<file path="src/rtl/lcd_dma_axi_reader.sv">
// -----------------------------------------------------------------------------
// lcd_dma_axi_reader
//
// Purpose:
//   Burst-read engine that feeds the LCD frame-buffer FIFO. It takes one
//   burst request from lcd_dma_fifo, issues a single AXI3 INCR read burst on a
//   64-bit HP master port and hands every 64-bit beat back as two consecutive
//   32-bit words (low half first). Single clock domain (CLK), synchronous
//   active-high RESET.
//
// Parameters:
//   BURST_BEATS : 64-bit beats per burst (1..16), ARLEN = BURST_BEATS-1
//   AXI_ID      : constant ARID value (6 bits)
//
// Ports:
//   CLK, RESET              clock, synchronous active-high reset
//   DMA_RD_ADDR[29:0]       burst start address in 8-byte units
//   DMA_START               request pulse, honoured only while DMA_READY=1
//   DMA_READY               idle and able to accept a start
//   DMA_RD_DATA[31:0]       returned word, 0 whenever DMA_RD_DATA_VALID=0
//   DMA_RD_DATA_VALID       one cycle per returned word
//   M_AXI_AR*               AXI3 read address channel (constant attributes)
//   M_AXI_R*                AXI3 read data channel
//   DBG_STATE[1:0]          current FSM state (0=IDLE, 1=ADDR, 2=DATA)
//   DMA_ERROR               sticky error flag (only with LCD_DMA_ERR_CHECK_EN)
//
// Configuration:
//   LCD_DMA_ERR_CHECK_EN    when defined, adds DMA_ERROR plus a beat counter;
//                           the flag is set on a non-OKAY RRESP or on an RLAST
//                           that arrives on a beat count other than BURST_BEATS.
//
// Handshake rules: a transfer happens on a rising CLK edge where both VALID
// and READY are 1. ARVALID stays high with stable ARADDR until ARREADY; RREADY
// is only offered while the holding register can absorb a full beat. On the
// DMA side DMA_START is a request that only counts while DMA_READY=1; returned
// words are pushed (no backpressure) with DMA_RD_DATA_VALID.
// -----------------------------------------------------------------------------
module lcd_dma_axi_reader #(
   parameter int unsigned BURST_BEATS = 4,
   parameter int unsigned AXI_ID      = 0
) (
   input  logic        CLK,
   input  logic        RESET,
   input  logic [29:0] DMA_RD_ADDR,
   input  logic        DMA_START,
   output logic        DMA_READY,
   output logic [31:0] DMA_RD_DATA,
   output logic        DMA_RD_DATA_VALID,
   output logic [31:0] M_AXI_ARADDR,
   output logic [3:0]  M_AXI_ARLEN,
   output logic [2:0]  M_AXI_ARSIZE,
   output logic [1:0]  M_AXI_ARBURST,
   output logic [3:0]  M_AXI_ARCACHE,
   output logic [2:0]  M_AXI_ARPROT,
   output logic [5:0]  M_AXI_ARID,
   output logic        M_AXI_ARVALID,
   input  logic        M_AXI_ARREADY,
   input  logic [63:0] M_AXI_RDATA,
   input  logic [1:0]  M_AXI_RRESP,
   input  logic        M_AXI_RLAST,
   input  logic        M_AXI_RVALID,
   output logic        M_AXI_RREADY,
   output logic [1:0]  DBG_STATE
`ifdef LCD_DMA_ERR_CHECK_EN
   ,
   output logic        DMA_ERROR
`endif
);

   typedef enum logic [1:0] {
      ST_IDLE = 2'd0,
      ST_ADDR = 2'd1,
      ST_DATA = 2'd2
   } state_t;

   state_t      state;
   state_t      state_nxt;

   // Address bit 29 does not fit a 32-bit byte address and is dropped.
   logic [28:0] addr_q;
   logic [63:0] hold_q;
   logic [1:0]  pending;     // halves of hold_q still to be emitted
   logic        last_seen;   // RLAST already accepted for this burst

   logic        start_acc;
   logic        beat_acc;

   // --------------------------------------------------------------------------
   // FSM state register
   // --------------------------------------------------------------------------
   always_ff @(posedge CLK) begin
      if (RESET) begin
         state <= ST_IDLE;
      end else begin
         state <= state_nxt;
      end
   end

   // --------------------------------------------------------------------------
   // FSM next state and handshake outputs
   // --------------------------------------------------------------------------
   always_comb begin
      state_nxt     = state;
      DMA_READY     = 1'b0;
      M_AXI_ARVALID = 1'b0;
      M_AXI_RREADY  = 1'b0;
      case (state)
         ST_IDLE: begin
            DMA_READY = 1'b1;
            if (DMA_START) begin
               state_nxt = ST_ADDR;
            end
         end
         ST_ADDR: begin
            M_AXI_ARVALID = 1'b1;
            if (M_AXI_ARREADY) begin
               state_nxt = ST_DATA;
            end
         end
         ST_DATA: begin
            // Accept a new beat only when at most one half is still queued:
            // that half drains in the same cycle the new beat is loaded.
            M_AXI_RREADY = (pending != 2'd2) && !last_seen;
            // Leave while the final high half is on the output so that
            // DMA_READY rises in the cycle right after it.
            if (last_seen && (pending != 2'd2)) begin
               state_nxt = ST_IDLE;
            end
         end
         default: begin
            state_nxt = ST_IDLE;
         end
      endcase
   end

   assign DBG_STATE = state;
   assign start_acc = DMA_READY && DMA_START;
   assign beat_acc  = M_AXI_RREADY && M_AXI_RVALID;

   // --------------------------------------------------------------------------
   // Address latch, holding register and pending-half counter
   // --------------------------------------------------------------------------
   always_ff @(posedge CLK) begin
      if (RESET) begin
         addr_q    <= '0;
         hold_q    <= '0;
         pending   <= 2'd0;
         last_seen <= 1'b0;
      end else begin
         if (start_acc) begin
            addr_q    <= DMA_RD_ADDR[28:0];
            last_seen <= 1'b0;
         end
         if (beat_acc) begin
            hold_q    <= M_AXI_RDATA;
            pending   <= 2'd2;
            last_seen <= M_AXI_RLAST;
         end else if (pending != 2'd0) begin
            pending <= pending - 2'd1;
         end
      end
   end

   // --------------------------------------------------------------------------
   // Word output: pending=2 shows the low half, pending=1 the high half.
   // --------------------------------------------------------------------------
   always_comb begin
      DMA_RD_DATA       = 32'd0;
      DMA_RD_DATA_VALID = 1'b0;
      case (pending)
         2'd2: begin
            DMA_RD_DATA       = hold_q[31:0];
            DMA_RD_DATA_VALID = 1'b1;
         end
         2'd1: begin
            DMA_RD_DATA       = hold_q[63:32];
            DMA_RD_DATA_VALID = 1'b1;
         end
         default: begin
            DMA_RD_DATA       = 32'd0;
            DMA_RD_DATA_VALID = 1'b0;
         end
      endcase
   end

   // --------------------------------------------------------------------------
   // Read address channel: address from the latch, constant attributes
   // --------------------------------------------------------------------------
   assign M_AXI_ARADDR  = {addr_q, 3'b000};
   assign M_AXI_ARLEN   = 4'(BURST_BEATS - 1);
   assign M_AXI_ARSIZE  = 3'b011;    // 8 bytes per beat
   assign M_AXI_ARBURST = 2'b01;     // INCR
   assign M_AXI_ARCACHE = 4'b0011;   // bufferable, modifiable
   assign M_AXI_ARPROT  = 3'b000;
   assign M_AXI_ARID    = 6'(AXI_ID);

`ifdef LCD_DMA_ERR_CHECK_EN
   // --------------------------------------------------------------------------
   // Sticky error: bad response or a burst length other than BURST_BEATS.
   // Data is still delivered unchanged.
   // --------------------------------------------------------------------------
   logic [4:0] beat_cnt;   // beats accepted so far in this burst
   logic       err_q;
   logic       unused_bits;

   always_ff @(posedge CLK) begin
      if (RESET) begin
         beat_cnt <= 5'd0;
         err_q    <= 1'b0;
      end else begin
         if (start_acc) begin
            beat_cnt <= 5'd0;
         end else if (beat_acc) begin
            beat_cnt <= beat_cnt + 5'd1;
         end
         if (beat_acc &&
             ((M_AXI_RRESP != 2'b00) ||
              (M_AXI_RLAST && ((beat_cnt + 5'd1) != 5'(BURST_BEATS))))) begin
            err_q <= 1'b1;
         end
      end
   end

   assign DMA_ERROR   = err_q;
   assign unused_bits = DMA_RD_ADDR[29];
`else
   // RRESP has no consumer without the error check; address bit 29 never has.
   logic unused_bits;
   assign unused_bits = ^{DMA_RD_ADDR[29], M_AXI_RRESP};
`endif

endmodule

</file>
<file path="config.mk">
export PLATFORM = asap7
export DESIGN_NAME = lcd_dma_axi_reader
export DESIGN_NICKNAME = d
export VERILOG_FILES = /design/src/rtl/lcd_dma_axi_reader.sv
export SDC_FILE = /design/constraint.sdc
export NUM_CORES = 1
export LEC_CHECK = 0
export BUFFER_PORTS_ARGS = -buffer_cell BUFx2_ASAP7_75t_R
export CORE_MARGIN = 0.75
export CORE_UTILIZATION = 46
export CORNER = BC
export DETAILED_ROUTE_END_ITERATION = 12
export GPL_TIMING_DRIVEN = 0
export PLACE_DENSITY = 0.76
export SLEW_MARGIN = 15
export SYNTH_ARGS = -nofsm -noshare
export SYNTH_HDL_FRONTEND = slang
export SYNTH_SLANG_ARGS = --single-unit
export TNS_END_PERCENT = 30
</file>
<file path="constraint.sdc">
# times in ps, capacitances in fF
create_clock -name CLK -period 170 [get_ports CLK]
set_input_delay 25.5 -clock CLK [delete_from_list [all_inputs] [get_ports CLK]]
set_output_delay 25.5 -clock CLK [all_outputs]
set_load 5 [all_outputs]
</file>
==> metrics.csv, run 1 <==
stage,metric,value,unit
placement,count_of_placed_standard_cells_including_taps,781,
finish,register_cell_area_after_layout,28.6,µm²
floorplanning,floorplan.initialDensity,47.0,%
sta,setup_violations,92,
clocking,clock_sink_count,98,
sta,final.setup_skew,3.47,ps
floorplanning,core_area,137,µm²
yosys,synth_top_cell_area_share,44.5,%
hold_path,worstHoldEndpoint,DBG_STATE[1]$_SDFFE_PP0P_,
sta,finalCritPeriodShare,126,%
sta,rsz0062_at_grt,true,
clocking,max-clock-path-buffers,2,
grt,grt_util_all_layers,11.2,%
yosys,synth.avg_cell_area,0.127,µm²
finish,fillerInstances,714,
placement,detailedPlacementHpwl,1.16,mm
route,drtPass1Iterations,4,
grt,global_route_wire_length_before_repair,2.58,mm
placement,place.port_buffers,164,
setup_path,worst-setup-path-type,reg2out,
finish,finish.cell_count_without_fillers,909,
sta,finalWorstSetupSlack,-43.6,ps
sta,slew_viol_final,0,
clocking,clock_tree_from_tritoncts,done,
floorplanning,die-height,13.3,µm
setup_path,number_of_cells_traversed_by_the_worst_register_to_register_path,8,
finish,area_delta_synth_final,43.6,%
finish,antenna_cells,0,
sta,timing.final.hold_violations,0,
setup_path,worstSetupEndpointType,output pin,
setup_path,ff2ff_setup_slack,-14,ps
power,static-leakage-power,62.6,nW
clocking,cts.root.buffer_cell,BUFx4,
yosys,synth_top_cells_by_area,"DFFHQNx1 44%, OA211x2 17%, AO21x1 13%",
route,num_vias,5788,
yosys,synth-seq-cells,98,
power,p_per_area,20900,nW/µm²
sta,finalWorstPathRequiredPeriod,214,ps
grt,grt_pass1_vias,5747,
clocking,clock_pin_slew_on_the_worst_setup_and_hold_paths,21,ps
finish,finalCoreUtilization,67.5,%
run_status,failed_checks,setup timing,
route,drcViolationCount,0,
flow_run,drv_cap,0,
yosys,synth_largest_area_cell,DFFHQNx1,
sta,fmax,4680,MHz
grt,grt-ovfl-total,0,
finish,nets,920,
clocking,ctsHtreeMaxLevel,3,
floorplanning,ios,194,
route,wl,1.63,mm
yosys,ys_seq_area_share,44.5,%
floorplanning,placementRows,43,
setup_path,worst_reg2reg_path_endpoint,hold_q[22]$_SDFFE_PP0P_,
route,ant_nets,0,
setup_path,startpoint_of_the_lowest_slack_register_to_register_path,DBG_STATE[1]$_SDFFE_PP0P_,
yosys,post_synth_inst_count,508,
sta,final.hold.worst_slack,4.31,ps
power,ir_drop_worst_vdd,0.00777,V
grt,largest_net_degree_at_the_start_of_global_routing,15,
sta,fin_tns_setup,-2011,ps
floorplanning,die_area,177,µm²
setup_path,worst-endpoint-required,145,ps
finish,drive_above_1_share,57.2,%
hold_path,hold_path_class,in2reg,
sta,max-slew-margin-rel,90.0,%
sta,actual_transition_at_the_worst_max_transition_pin,31.8,ps
hold_path,whs_path_depth,3,
yosys,synthesis.yosys.warnings,1,
hold_path,hp-start,M_AXI_ARREADY,
placement,placer_congestion,0.550,
run_status,status,"finished, violations left",
clocking,number_of_buffers_created_by_cts,9,
setup_path,path_max_fanout,10,
yosys,synth_area,64.3,µm²
route,routed_wire_length_per_instance,1.79,µm
setup_path,startpoint_type,flop,
floorplanning,die_width,13.3,µm
clocking,clk-insertion-delay-late,49,ps
route,iteration_0_drc_markers,112,
setup_path,critical_path_arrival,188,ps
finish,multi_input_logic_area,25.9,µm²
yosys,number_of_unique_standard_cell_types_used_by_synthesis,20,
route,post_drt_via_cell_ratio,6.37,
-- cell type report --
class / instances / area share (%)
multi-input cells: 238 / 28.0
plain buffers: 71 / 7.58
clock buffers: 15 / 1.74
inverters: 99 / 4.75
flip-flops and latches: 98 / 31.0
well taps: 86 / 2.72
repair buffers: 276 / 23.0
tie cells: 25 / 1.18
clock inverters: 1 / 0.0790
-- synth_stat cells --
cell type  number
AOI21x1         2
TIEHIx1         1
OAI22x1        32
DFFHQNx1       98
INVx3           1
AOI211x1        1
OA211x2        94
AO32x1          1
OR3x1           1
NAND2x1         5
AND2x2          5
AO21x1         93
BUFx3           6
OR2x2           1
BUFx2          60
OA21x2          1
INVx1          98
BUFx6f          5
TIELOx1         1
AND3x1          2
-- kinds of logic after synthesis --
kind of cell / Yosys count / share of synthesized area (%)
compound gates: 224 / 38.0
buf+inv: 170 / 15.5
flops: 98 / 44.5
simple gates: 14 / 1.91
other cells: 2 / 0.136
-- what timing repair did --
item / 4_1_cts / 5_1_grt
cloned: 1 / 1
setup buffers: 8 / 5
gates resized for setup: 35 / 44
endpoints found under the setup margin: 95 / 96
endpoints found under the hold margin: 96 / 0
hold buffers: 97 / 0
pin swaps: 3 / 8
-- power breakdown --
part           internal, mW  switching (mW)  total, mW
clock                 0.220           0.284      0.504
combinational         0.247           0.227      0.474
sequential            0.931          0.0234      0.954
total                  1.40           0.535       1.93
-- flip-flops by register name, summed over array words and instances, names as in the netlist --
register	count
addr_q	29
DBG_STATE	2
pending	2
last_seen	1
hold_q	64
-- worst max-delay path, stage by stage (launching register included) --
cell and delay [ps]:
DFFHQNx1 48, BUFx3 20, NAND2x2 16, BUFx6f 21
OAI22x1 11, BUFx3 19
-- worst max path at each step --
stage	startpoint	endpoint	slack, ps	cells after the start
after global placement	pending[1]$_SDFFE_PP0P_	DMA_RD_DATA[8]	-23	5
after floorplan	DBG_STATE[1]$_SDFFE_PP0P_	hold_q[21]$_SDFFE_PP0P_	-6	6
after global routing	pending[1]$_SDFFE_PP0P_	DMA_RD_DATA[4]	-52	5
final	pending[1]$_SDFFE_PP0P_	DMA_RD_DATA[24]	-44	5
after CTS	pending[1]$_SDFFE_PP0P_	DMA_RD_DATA[4]	-44	5
after detailed placement	pending[1]$_SDFFE_PP0P_	DMA_RD_DATA[4]	-25	5
-- layer usage --
| metal | up-vias | global-route usage (%) | wire [µm] |
|---|---|---|---|
| M1 | 2306 | - | - |
| M2 | 2932 | 24.3 | 583 |
| M3 | 446 | 22.0 | 768 |
| M4 | 104 | 4.52 | 198 |
| M5 | 0 | 4.32 | 76 |
| M6 | 0 | 0 | 0 |
| M7 | - | 0 | 0 |
-- metrics by stage --
step	area [µm²]	power (mW)	setup WS [ps]
6_report	92.3	1.93	-43.6
5_1_grt	92.3	1.98	-52.0
4_1_cts	90.8	1.93	-44.4
3_5_place_dp	80.0	1.39	-25.0
3_3_place_gp	80.0	1.39	-23.2
2_1_floorplan	65.6	1.28	-6.24
-- layout by cell type, fill, tap and decap left out, types with 9 or more instances in the layout --
cell,n
BUFx3,39
BUFx6f,18
AO21x1,93
TIELOx1,18
OAI22x1,32
INVx1,96
DFFHQNx1,97
OA211x2,94
BUFx2,286
BUFx4,9
No activity file was read; power rests on OpenSTA's default activity.
==> inputs of run 2 (changes only) <==
SKIP_CTS_REPAIR_TIMING = 1   (was unset)
==> run 2 against run 1 <==
Net effect:
- the flow still finishes with violations (setup timing)
- first-iteration DRC count up 11%
- utilization down 0.13 points
- combinational power down 1%
==> metrics.csv, run 2 (same netlist as run 1, synthesis figures left out) <==
stage,metric,value,unit,change
sta,finalWorstSetupSlack,-46.7,ps,-3.07 ps
clocking,clock_pin_slew_on_the_worst_setup_and_hold_paths,21,ps,about the same
finish,mostFrequentLayoutCell,BUFx2,,
route,post_drt_via_cell_ratio,6.32,,-0.73%
placement,detailedPlacementHpwl,1.16,mm,unchanged
grt,global_route_wire_length_before_repair,2.43,mm,-5.9%
power,ir_drop_worst_vdd,0.00782,V,+0.67%
clocking,cts.root.buffer_cell,BUFx4,,
grt,grt_util_all_layers,10.7,%,-0.58 points
route,ant_nets,0,,unchanged
power,cell_internal_pwr,1.39,mW,-0.44%
power,total_power,1.93,mW,-0.33%
power,power_spent_charging_and_discharging_nets,0.534,mW,about the same
sta,fmax,4620,MHz,-1.4%
power,power_switching_share,27.7,%,+0.076 points
finish,area_delta_synth_final,43.4,%,
finish,flip_flop_count_of_the_largest_register_after_layout,64,,unchanged
floorplanning,core_area,137,µm²,unchanged
grt,largest_net_degree_at_the_start_of_global_routing,15,,unchanged
grt,grt_pass1_vias,5240,,-8.8%
placement,placer_congestion,0.550,,unchanged
setup_path,worst_path_largest_cell_delay,49,ps,about the same
setup_path,number_of_cells_traversed_by_the_worst_register_to_register_path,7,,-1
clocking,ctsHtreeMaxLevel,3,,unchanged
sta,max-slew-margin-rel,88.2,%,-1.8 points
route,routed_wire_length_per_instance,1.81,µm,+0.96%
finish,drive_above_1_share,57.5,%,+0.28 points
placement,place.port_buffers,164,,unchanged
clocking,clock_tree_from_tritoncts,done,,
setup_path,startpoint_type,flop,,
route,drtPass1Iterations,4,,unchanged
sta,timing.final.hold_violations,0,,unchanged
run_status,failed_checks,setup timing,,
route,iteration_0_drc_markers,124,,+11%
clocking,clk-insertion-delay-late,48,ps,about the same
clocking,max-clock-path-buffers,2,,unchanged
finish,reg_top3,"hold_q x64, addr_q x29",,
power,p_per_area,20900,nW/µm²,-0.14%
setup_path,worst-setup-path-type,reg2out,,
route,num_vias,5765,,-0.40%
setup_path,path_cells,BUFx3 -> NAND2x2 -> BUFx6f -> OAI22x1 -> BUFx3,,
power,static-leakage-power,62.7,nW,+0.17%
setup_path,cpMaxStageDelayCell,DFFHQNx2,,
setup_path,worst_reg2reg_path_endpoint,hold_q[23]$_SDFFE_PP0P_,,
grt,grt-ovfl-total,0,,unchanged
setup_path,worstSetupEndpointType,output pin,,
finish,fillerInstances,725,,+1.5%
sta,rsz0062_at_grt,true,,
hold_path,hold_path_class,in2reg,,
power,seq_power_share,49.5,%,about the same
floorplanning,die_area,177,µm²,unchanged
run_status,status,"finished, violations left",,
finish,multi_input_logic_area,25.9,µm²,+0.34%
setup_path,worstSetupEndpoint,DMA_RD_DATA[13],,
setup_path,timing.critical_path.mode_cell,BUFx3,,
sta,actual_transition_at_the_worst_max_transition_pin,37.8,ps,+5.92 ps
floorplanning,die-height,13.3,µm,unchanged
setup_path,worst-endpoint-required,145,ps,about the same
power,comb_power_share,24.3,%,-0.3 points
finish,register_cell_area_after_layout,28.6,µm²,+0.10%
route,drcViolationCount,0,,unchanged
route,wl,1.65,mm,+1.3%
sta,setup_violations,87,,-5.4%
hold_path,hp-start,M_AXI_ARREADY,,
clocking,number_of_buffers_created_by_cts,9,,unchanged
finish,nets,923,,+0.33%
setup_path,path_max_fanout,6,,-4
sta,final.setup_skew,2.85,ps,-0.621 ps
floorplanning,placementRows,43,,unchanged
power,clkPwrFrac,26.2,%,about the same
sta,final.hold.worst_slack,5.04,ps,+0.724 ps
floorplanning,floorplan.initialDensity,47.0,%,unchanged
sta,slew_viol_final,0,,unchanged
setup_path,timing.critical_path.from,pending[0]$_SDFFE_PP0P_,,
sta,finalCritPeriodShare,127,%,+1.8 points
clocking,clock_sink_count,98,,unchanged
finish,finalCoreUtilization,67.4,%,-0.13 points
setup_path,ff2ff_setup_slack,-7,ps,+7 ps
flow_run,drv_cap,0,,unchanged
placement,dp_slack,-25.0,ps,unchanged
finish,layout_common_cells,"280 x BUFx2, 96 x INVx1, 95 x DFFHQNx1",,
floorplanning,ios,194,,unchanged
finish,top_register,hold_q,,
floorplanning,die_width,13.3,µm,unchanged
setup_path,startpoint_of_the_lowest_slack_register_to_register_path,DBG_STATE[1]$_SDFFE_PP0P_,,
setup_path,critical_path_arrival,191,ps,+3 ps
sta,finalWorstPathRequiredPeriod,217,ps,+3.07 ps
finish,antenna_cells,0,,unchanged
## run 2: cell count changes in the layout (fill, tap and decap cells not counted)
cell and change:
BUFx2 -6, NAND2x1 +1, DFFHQNx1 -2, BUFx3 +8, BUFx6f +6, BUFx4f -1
DFFHQNx2 +2, BUFx12f -5
## run 2: layout make-up
type / instances / area share (%)
buffer: 71 / 7.07
timing repair buffer: 278 / 23.2
inverter: 99 / 4.76
tie: 25 / 1.19
multi-input combinational: 239 / 28.1
tap: 86 / 2.72
clock buffer: 15 / 1.74
clock inverter: 1 / 0.0791
sequential: 98 / 31.1
## run 2: critical path, delay by kind of cell (launching register included)
family / cells / cell delay, ps
AO/OA/AOI/OAI: 1 / 10
flip-flops: 1 / 49
buffers and inverters: 3 / 59
AND/OR/NAND/NOR: 1 / 21
## run 2: through the flow
stage | setup TNS, ps | cell area, µm² | instances
2_1_floorplan | -299 | 65.6 | 531
3_3_place_gp | -893 | 80.0 | 781
3_5_place_dp | -1048 | 80.0 | 781
4_1_cts | -2824 | 81.7 | 797
5_1_grt | -2230 | 92.1 | 912
6_report | -1652 | 92.1 | 912
## run 2: how the worst min path moves through the flow
| stage | endpoint | slack (ps) | depth (start not counted) |
|---|---|---|---|
| 4_1_cts | DBG_STATE[0]$_SDFFE_PP0P_ | -19 | 2 |
| 3_3_place_gp | pending[1]$_SDFFE_PP0P_ | 36 | 2 |
| 6_report | DBG_STATE[1]$_SDFFE_PP0P_ | 5 | 3 |
| 2_1_floorplan | DBG_STATE[0]$_SDFFE_PP0P_ | 20 | 1 |
| 3_5_place_dp | pending[1]$_SDFFE_PP0P_ | 36 | 2 |
| 5_1_grt | DBG_STATE[1]$_SDFFE_PP0P_ | 1 | 3 |
## run 2: power by group through the flow
stage / Sequential, mW / Clock, mW / Combinational (mW)
2_1_floorplan: 0.987 / 0 / 0.295
3_3_place_gp: 0.989 / 0 / 0.399
3_5_place_dp: 0.989 / 0 / 0.402
4_1_cts: 0.955 / 0.507 / 0.404
5_1_grt: 0.956 / 0.533 / 0.486
6_report: 0.954 / 0.505 / 0.467
## run 2: metal layers
metal / global-route usage [%] / routed length, µm / up-vias
M3: 19.8 / 784 / 404
M6: 0 / 0 / 0
M2: 23.0 / 608 / 2940
M4: 5.20 / 176 / 108
M1: - / - / 2313
M7: 0 / 0 / -
M5: 4.79 / 78 / 0
==> inputs of run 3 (changes only) <==
CORE_UTILIZATION = 50   (was 46)
PLACE_DENSITY = 0.78   (was 0.76)
clock period = 230 ps   (was 170 ps; I/O delays follow)
==> run 3 against run 2 <==
Net effect:
- the run now ends clean
- design area shrank 9.8%
- sequential share of layout area up 3.4 points
- critical path depth did not move
- first-iteration DRC count shrank 27%
- combinational power fell by 36%
- register-to-register slack improved by 49 ps
- via count fell by 11%
- global-route usage is 0.22 points higher
- hold slack got worse by 1.4 ps
- count of clock-buffer cells in the layout unchanged
- power is 27% lower
- critical endpoint is now DMA_RD_DATA[22]
- largest power group unchanged
==> metrics.csv, run 3 (same netlist as run 1, synthesis figures left out) <==
stage,metric,value,unit,change
run_status,status,"complete, no violations",,
finish,finish.cell_count_without_fillers,804,,-12%
placement,placer_congestion,0.553,,+0.47%
power,static-leakage-power,54.2,nW,-14%
setup_path,worstSetupEndpointType,output pin,,
finish,antenna_cells,0,,unchanged
hold_path,hp-start,DMA_RD_ADDR[1],,
finish,top_register,hold_q,,
setup_path,path_delay_family,buffers and inverters,,
power,total_power,1.41,mW,-27%
clocking,clock_sink_count,98,,unchanged
setup_path,cp_num_cells,5,,unchanged
power,cell_internal_pwr,1.03,mW,-26%
clocking,clk-insertion-delay-late,48,ps,about the same
finish,multi_input_logic_area,25.8,µm²,-0.56%
setup_path,worst_reg2reg_path_endpoint,hold_q[18]$_SDFFE_PP0P_,,
finish,area_delta_synth_final,29.3,%,
finish,layout_common_cells,"218 x BUFx2, 98 x INVx1, 95 x DFFHQNx1",,
route,routed_wire_length_per_instance,1.82,µm,+0.97%
hold_path,worstHoldEndpoint,addr_q[1]$_SDFFE_PP0P_,,
finish,flip_flop_count_of_the_largest_register_after_layout,64,,unchanged
floorplanning,die_area,165,µm²,-7.1%
route,wl,1.47,mm,-11%
floorplanning,ios,194,,unchanged
setup_path,worst-setup-path-type,reg2out,,
sta,final.hold.worst_slack,3.62,ps,-1.42 ps
setup_path,path_cells,BUFx6f -> NAND2x2 -> BUFx3 -> OAI22x1 -> BUFx2,,
finish,register_cell_area_after_layout,28.6,µm²,unchanged
power,clkPwrFrac,28.6,%,+2.4 points
setup_path,critical_path_arrival,193,ps,+2 ps
floorplanning,core_area,125,µm²,-8.6%
finish,drive_above_1_share,51.1,%,-6.4 points
power,seq_power_share,50.0,%,+0.5 points
setup_path,startpoint_of_the_lowest_slack_register_to_register_path,DBG_STATE[1]$_SDFFE_PP0P_,,
floorplanning,die-height,12.8,µm,-3.6%
grt,grt_util_all_layers,10.9,%,+0.22 points
route,iteration_0_drc_markers,90,,-27%
sta,setup_violations,0,,-100%
power,comb_power_share,21.4,%,-2.9 points
grt,grt_pass1_vias,5114,,-2.4%
placement,count_of_placed_standard_cells_including_taps,777,,-0.51%
sta,timing.final.hold_violations,0,,unchanged
sta,finalWorstPathRequiredPeriod,227,ps,
grt,grt-ovfl-total,0,,unchanged
finish,reg_top3,"hold_q x64, addr_q x29",,
power,power_switching_share,27.1,%,-0.70 points
clocking,clock_pin_slew_on_the_worst_setup_and_hold_paths,20,ps,about the same
placement,place.port_buffers,164,,unchanged
power,ir_drop_worst_vdd,0.0105,V,+35%
route,drtPass1Iterations,4,,unchanged
sta,rsz0062_at_grt,true,,
sta,finalCritPeriodShare,98.8,%,
clocking,clock_tree_from_tritoncts,done,,
floorplanning,floorplan.initialDensity,51.4,%,+4.4 points
setup_path,ff2ff_setup_slack,42,ps,+49 ps
power,p_per_area,17000,nW/µm²,-19%
setup_path,timing.critical_path.from,pending[1]$_SDFFE_PP0P_,,
placement,detailedPlacementHpwl,1.13,mm,-3.1%
flow_run,drv_cap,0,,unchanged
finish,fillerInstances,717,,-1.1%
hold_path,hold_path_class,in2reg,,
sta,slew_viol_final,0,,unchanged
clocking,number_of_buffers_created_by_cts,9,,unchanged
setup_path,worst_path_largest_cell_delay,48,ps,about the same
power,power_spent_charging_and_discharging_nets,0.381,mW,-29%
route,ant_nets,0,,unchanged
grt,global_route_wire_length_before_repair,2.31,mm,-5.1%
clocking,max-clock-path-buffers,2,,unchanged
setup_path,startpoint_type,flop,,
finish,nets,820,,-11%
sta,fmax,4400,MHz,
placement,dp_slack,24.7,ps,+49.7 ps
sta,max-slew-margin-rel,89.8,%,+1.6 points
setup_path,worst-endpoint-required,196,ps,+51 ps
route,drcViolationCount,0,,unchanged
clocking,cts.root.buffer_cell,BUFx4,,
setup_path,path_max_fanout,10,,+4
sta,final.setup_skew,2.51,ps,-0.348 ps
route,num_vias,5147,,-11%
setup_path,number_of_cells_traversed_by_the_worst_register_to_register_path,7,,unchanged
sta,finalWorstSetupSlack,2.73,ps,+49.4 ps
setup_path,critical_path_buf_inv_count,3,,unchanged
grt,largest_net_degree_at_the_start_of_global_routing,15,,unchanged
hold_path,whs_path_depth,2,,-1
sta,actual_transition_at_the_worst_max_transition_pin,32.6,ps,-5.18 ps
finish,finalCoreUtilization,66.5,%,-0.91 points
clocking,ctsHtreeMaxLevel,3,,unchanged
floorplanning,die_width,12.8,µm,-3.6%
setup_path,cpMaxStageDelayCell,DFFHQNx2,,
floorplanning,placementRows,41,,-4.7%
route,post_drt_via_cell_ratio,6.40,,+1.3%
finish,mostFrequentLayoutCell,BUFx2,,
-- run 3: changes by cell type in the layout (fill, tap and decap cells not counted), sizes merged --
cell,delta
BUF,-102
NAND2,-1
INV,-1
-- run 3: routing by layer --
layer | routed length [µm] | vias up | track usage [%]
M1 | - | 2105 | -
M2 | 538 | 2578 | 23.6
M3 | 659 | 356 | 20.0
M4 | 176 | 108 | 5.40
M5 | 92 | 0 | 5.03
M6 | 0 | 0 | 0
M7 | 0 | - | 0
-- run 3: how the worst max path moves through the flow --
stage | end | slack (ps)
2_1_floorplan | M_AXI_RREADY | 46
6_report | DMA_RD_DATA[22] | 3
3_3_place_gp | DMA_RD_DATA[6] | 27
5_1_grt | DMA_RD_DATA[18] | -3
3_5_place_dp | DMA_RD_DATA[6] | 25
4_1_cts | DMA_RD_DATA[6] | -31
-- run 3: power groups by stage --
stage | Combinational [mW] | Sequential, mW | Clock (mW)
2_1_floorplan | 0.217 | 0.729 | 0
3_3_place_gp | 0.293 | 0.731 | 0
3_5_place_dp | 0.295 | 0.731 | 0
4_1_cts | 0.296 | 0.706 | 0.406
5_1_grt | 0.314 | 0.707 | 0.426
6_report | 0.301 | 0.705 | 0.403
-- run 3: area by class of cell --
cell class | instances | share of cell area (%)
Sequential cell | 98 | 34.4
Multi-Input combinational cell | 238 | 31.0
Timing Repair Buffer | 177 | 15.9
Buffer | 70 | 6.95
Inverter | 99 | 5.25
Tap cell | 82 | 2.88
Clock buffer | 15 | 2.23
Tie cell | 25 | 1.32
-- run 3: stage by stage --
stage                     instance area (µm²)  TNS (ps)
after global routing                     83.1     -45.3
after detailed placement                 79.6         0
final                                    83.1         0
after CTS                                81.5      -868
after global placement                   79.6         0
after floorplan                          65.3         0
